==> config.mk <==
export PLATFORM = ihp-sg13g2
export DESIGN_NAME = sigmadelta_mc
export DESIGN_NICKNAME = d
export VERILOG_FILES = /design/src/rtl/sigmadelta_mc.sv
export SDC_FILE = /design/constraint.sdc
export NUM_CORES = 1
export LEC_CHECK = 0
export BUFFER_PORTS_ARGS = -buffer_cell sg13g2_buf_4
export CELL_PAD_IN_SITES_DETAIL_PLACEMENT = 0
export CELL_PAD_IN_SITES_GLOBAL_PLACEMENT = 1
export CORE_UTILIZATION = 53
export CTS_CLUSTER_SIZE = 4
export DETAILED_ROUTE_END_ITERATION = 16
export PLACE_DENSITY_LB_ADDON = 0.1
export SYNTH_ARGS = -nofsm -noshare
export SYNTH_HDL_FRONTEND = slang
export SYNTH_SLANG_ARGS = --single-unit
==> constraint.sdc <==
create_clock -name clk -period 3.4 [get_ports clk]
set_clock_uncertainty 0.1 [all_clocks]
set_input_delay 0.51 -clock clk [delete_from_list [all_inputs] [get_ports clk]]
set_output_delay 0.51 -clock clk [all_outputs]
set_load 0.03 [all_outputs]
==> src/rtl/sigmadelta_mc.sv <==
// Multi-channel sigma-delta audio DAC: one first- or second-order modulator per
// channel, all sharing a mute/unmute ramp FSM so channels fade in and out together.
module sigmadelta_mc #(
   parameter int CHANNELS   = 2,
   parameter int AUDIO_BITS = 10,
   parameter int ORDER      = 1,
   parameter int SIGNED_IN  = 1,
   parameter int RAMP_SHIFT = 4
) (
   input  logic                           clk,
   input  logic                           reset_n,
   input  logic [CHANNELS*AUDIO_BITS-1:0] d,
   input  logic                           d_valid,
   input  logic                           mute,
   output logic [CHANNELS-1:0]            q,
   output logic                           muted,
   output logic                           ramping,
   output logic [1:0]                     fsm_state
);
   localparam int B = AUDIO_BITS;
   localparam logic [B-1:0] MID = {1'b1, {(B-1){1'b0}}};

   typedef enum logic [1:0] {
      MUTED     = 2'd0,
      RAMP_UP   = 2'd1,
      PLAY      = 2'd2,
      RAMP_DOWN = 2'd3
   } state_t;

   state_t              state, state_next;
   logic                tick;
   logic [CHANNELS-1:0] eq_s, eq_m;

   // d_valid is a bare strobe with no ready: every asserted edge latches all
   // channels, and repeated strobes simply overwrite (last value wins).

   if (RAMP_SHIFT == 0) begin : g_tick_every
      assign tick = 1'b1;
   end else begin : g_tick_div
      logic [RAMP_SHIFT-1:0] cnt;
      always_ff @(posedge clk or negedge reset_n) begin
         if (!reset_n) cnt <= '0;
         else          cnt <= cnt + 1'b1;
      end
      assign tick = &cnt;
   end

   always_ff @(posedge clk or negedge reset_n) begin
      if (!reset_n) state <= MUTED;
      else          state <= state_next;
   end

   // Mute reversals take effect immediately; only the x steps wait for tick.
   always_comb begin
      state_next = state;
      case (state)
         MUTED:     if (!mute) state_next = RAMP_UP;
         RAMP_UP:   if (mute) state_next = RAMP_DOWN;
                    else if (&eq_s) state_next = PLAY;
         PLAY:      if (mute) state_next = RAMP_DOWN;
         RAMP_DOWN: if (!mute) state_next = RAMP_UP;
                    else if (&eq_m) state_next = MUTED;
         default:   state_next = MUTED;
      endcase
   end

   assign muted     = (state == MUTED);
   assign ramping   = (state == RAMP_UP) || (state == RAMP_DOWN);
   assign fsm_state = state;

   for (genvar c = 0; c < CHANNELS; c++) begin : g_ch
      logic [B-1:0] u, s, x;
      logic         q_r;

      if (SIGNED_IN != 0) begin : g_signed
         assign u = {~d[c*B+B-1], d[c*B +: B-1]};
      end else begin : g_unsigned
         assign u = d[c*B +: B];
      end

      always_ff @(posedge clk or negedge reset_n) begin
         if (!reset_n)     s <= MID;
         else if (d_valid) s <= u;
      end

      always_ff @(posedge clk or negedge reset_n) begin
         if (!reset_n) begin
            x <= MID;
         end else begin
            case (state)
               MUTED:     x <= MID;
               RAMP_UP:   if (tick && !eq_s[c]) x <= (x < s) ? x + 1'b1 : x - 1'b1;
               PLAY:      x <= s;
               RAMP_DOWN: if (tick && !eq_m[c]) x <= (x < MID) ? x + 1'b1 : x - 1'b1;
               default:   x <= MID;
            endcase
         end
      end

      assign eq_s[c] = (x == s);
      assign eq_m[c] = (x == MID);

      if (ORDER == 1) begin : g_o1
         // The carry out of the B-bit accumulator is the output bit, so acc keeps B bits.
         logic [B-1:0] acc;
         logic [B:0]   sum;
         assign sum = {1'b0, acc} + {1'b0, x};
         always_ff @(posedge clk or negedge reset_n) begin
            if (!reset_n) begin
               acc <= '0;
               q_r <= 1'b0;
            end else begin
               acc <= sum[B-1:0];
               q_r <= sum[B];
            end
         end
      end else if (ORDER == 2) begin : g_o2
         localparam int W = B + 4;
         logic signed [W-1:0] i1, i2, i1_next, i2_next, xe, fb;
         assign xe      = $signed({4'b0000, x});
         assign fb      = q_r ? $signed({4'b0001, {B{1'b0}}}) : '0;
         assign i1_next = i1 + xe - fb;
         assign i2_next = i2 + i1_next - fb;
         always_ff @(posedge clk or negedge reset_n) begin
            if (!reset_n) begin
               i1  <= '0;
               i2  <= '0;
               q_r <= 1'b0;
            end else begin
               i1  <= i1_next;
               i2  <= i2_next;
               q_r <= ~i2_next[W-1];
            end
         end
      end else begin : g_bad_order
         $error("sigmadelta_mc: ORDER must be 1 or 2");
      end

      assign q[c] = q_r;
   end

endmodule

==> impl_metrics.ini <==
[floorplanning]
dieArea_mm2 = 0.0268
pin_count = 30
taps = 0
initial_core_util_pct = 54.9
rows = 33
core_mm2 = 0.0160
fp.dieH_um = 164
die_x_um = 164

[cts]
clk_pin_slew_worst_paths_ns = 0.03
htree_levels = 4
ctsResizeCount = 0
cts_buffers = 17
clock-root-buffer = buf_4
clk_latency_ns = 0.34
clockBufferDepth = 2
cts_sinks = 68
postCtsSetupRepairBufs = 0
postCtsHoldBufs = 0
cts_tree = built

[run_status]
violations = max-fanout violations
status = complete, but fails checks

[drt]
wire_per_inst_um = 24.5
drc = 0
vias_per_cell = 6.41
firstDrtPassIters = 5
ant_nets = 0
wl_um = 15500
vias = 4066
drt_first_iter_violations = 236

[timing]
relSlewSlack_pct = 79.9
setup_slack_ns = 1.21
min_period_ns = 2.19
setup_violations = 0
drv_fanout = 1
period_share_pct = 64.5
max_freq_mhz = 456
tns_ns = 0
rsz0062_at_grt = no
hold_viol_final = 0
tightestPinTransition_ns = 0.505
drv_slew = 0

[power]
p_per_area_mw_per_mm2 = 370
ir_worst_vdd_uv = 3660
p_leak_uw = 0.461
finalPower_uw = 3450

[worst_setup_path]
max_stage_delay_ns = 0.45
worstPathArrival_ns = 2.31
end_kind = flip-flop
path_cells = buf_1 > a22oi_1 > nor3_1 > a21oi_1 > a221oi_1 > o21ai_1 > a22oi_1 > a221oi_1 > or3_1 > xnor2_1
worst_setup_path_start_kind = flip-flop
required_ns = 3.52
critPathKind = flip-flop to flip-flop
path_buf_inv = 1
cp_top_family = compound AO/OA/AOI/OAI gates
critPathSlowestCell = a221oi_1
critPathMaxFanout = 8

[global_routing]
grt_use_metal3_pct = 14.6
gr-max-usage-layer = Metal2
grt_pass1_vias = 4189
grt_use_metal2_pct = 18.9
grt_pass1_wl_um = 25600
overflow = 0
metal4_usage_pct = 0
grt_max_degree = 17
grt_use_total_pct = 8.27
grt_antenna_before_repair = 0

[layout]
final_cell_mix = 68 x dfrbpq_1, 51 x o21ai_1, 47 x buf_1, 44 x nand2_1, 40 x xnor2_1
fin_util_pct = 58.3
n_antenna_cell = 0
area_growth_pct = 6.20
drive_gt1_share_pct = 10.4
final_area_mm2 = 0.00932
nets = 648
layout_commonest_cell = dfrbpq_1

[yosys]
yosysWarnings = 1
ys_seq_area_share_pct = 37.9
ys_ff_latch = 68
syn_avg_cell_area_um2 = 15.2
synthDominantCellAreaShare_pct = 37.9
synthCells = 577
synth.largest_area_cell = dfrbpq_1
netlist_top_cells_area = dfrbpq_1 38%, xnor2_1 6.6%, o21ai_1 5.3%, a21oi_1 3.9%, mux2_1 3.9%
ys_types = 39
synth_area_mm2 = 0.00878
synth_nets = 601

[placement]
pre_cts_ws_ns = 1.22
place.port_buffers = 29
dpl-instance-area_mm2 = 0.00887
dpl.hpwl_um = 11800
gp_routability_congestion = 0.481

[worst_hold_path]
min_path_type = flip-flop to flip-flop

[run]
drv_cap = 0
worst register-to-register path, stage by stage (launching register included):
cell	delay [ns]
dfrbpq_1	0.28
buf_1	0.19
a22oi_1	0.12
nor3_1	0.12
a21oi_1	0.09
a221oi_1	0.45
o21ai_1	0.17
a22oi_1	0.21
a221oi_1	0.08
or3_1	0.19
xnor2_1	0.10
cell type report:
class                           count  area, um2
Inverter                           27        149
Timing Repair Buffer               78        780
Sequential cell                    68       3330
Multi-Input combinational cell    432       4610
Clock buffer                       17        392
Clock inverter                     12       65.3
Fill cell                         905       6660
logic make-up (layout without fill, tap and decap cells):
kind of cell,Yosys count,in the layout,share of synthesized area (%)
muxes,20,20,4.15
DFF,68,68,37.9
xor gates and xnor gates,58,58,9.59
buffers and inverters,77,134,9.59
and+or+nand+nor,215,215,22.3
AOI/OAI and AO/OA,139,139,16.4
report_power, final:
part           switching, uW  internal (uW)  total, uW
Combinational            655            573       1230
Sequential               174           1440       1620
Clock                    237            365        602
worst paths after layout:
path,from,end,slack [ns],cells after the start
worst max register to register,g_ch[0].x[0],g_ch[0].g_o1.acc[9],1.21,10
worst max-delay path,g_ch[0].x[0],g_ch[0].g_o1.acc[9],1.21,10
worst min register to register,g_ch[1].g_o1.acc[0],g_ch[1].g_o1.acc[0],0.17,1
worst min-delay path,g_ch[1].g_o1.acc[0],g_ch[1].g_o1.acc[0],0.17,1
max in group asynchronous,reset_n,g_ch[0].x[4],2.09,5
min in group asynchronous,reset_n,g_ch[1].g_o1.acc[8],0.29,1
through the flow:
| step | hold slack [ns] | std cells |
|---|---|---|
| after floorplan | 0.147 | 577 |
| after global placement | 0.158 | 605 |
| after detailed placement | 0.162 | 605 |
| after CTS | 0.172 | 634 |
| after global routing | 0.180 | 634 |
| final | 0.171 | 634 |
Yosys cell counts:
master	number
mux2_2	1
a21o_1	13
nor2b_2	1
dfrbpq_1	68
xnor2_1	40
a221oi_1	17
nand2_2	2
and4_1	2
inv_2	1
o21ai_1	51
buf_2	15
a21oi_2	2
nand2b_2	1
a22oi_1	18
buf_4	8
nor4_2	3
a21oi_1	38
nand3b_1	2
buf_1	16
nor3_1	20
nand2_1	44
nor2b_1	15
and4_2	1
nor2_2	2
nor3_2	4
buf_8	8
mux2_1	19
nor4_1	4
xor2_1	18
and3_1	2
inv_1	26
nand2b_1	19
nand3_1	19
or3_1	4
and2_1	11
buf_16	3
nor2_1	39
nand4_1	10
or2_1	10
per-layer routing:
layer / routed length, um / vias to the layer above
Metal1: - / 2143
Metal2: 7590 / 1855
Metal3: 7560 / 66
Metal4: 357 / 2
Metal5: 33 / -
sequential cells by signal, summed over array words and instances (netlist names):
register / flops
g_ch.g_o1.acc: 20
g_ch.s: 20
g_ch.x: 20
g_tick_div.cnt: 4
fsm_state: 2
g_ch.q_r: 2
Power figures use the tool's default switching activity.
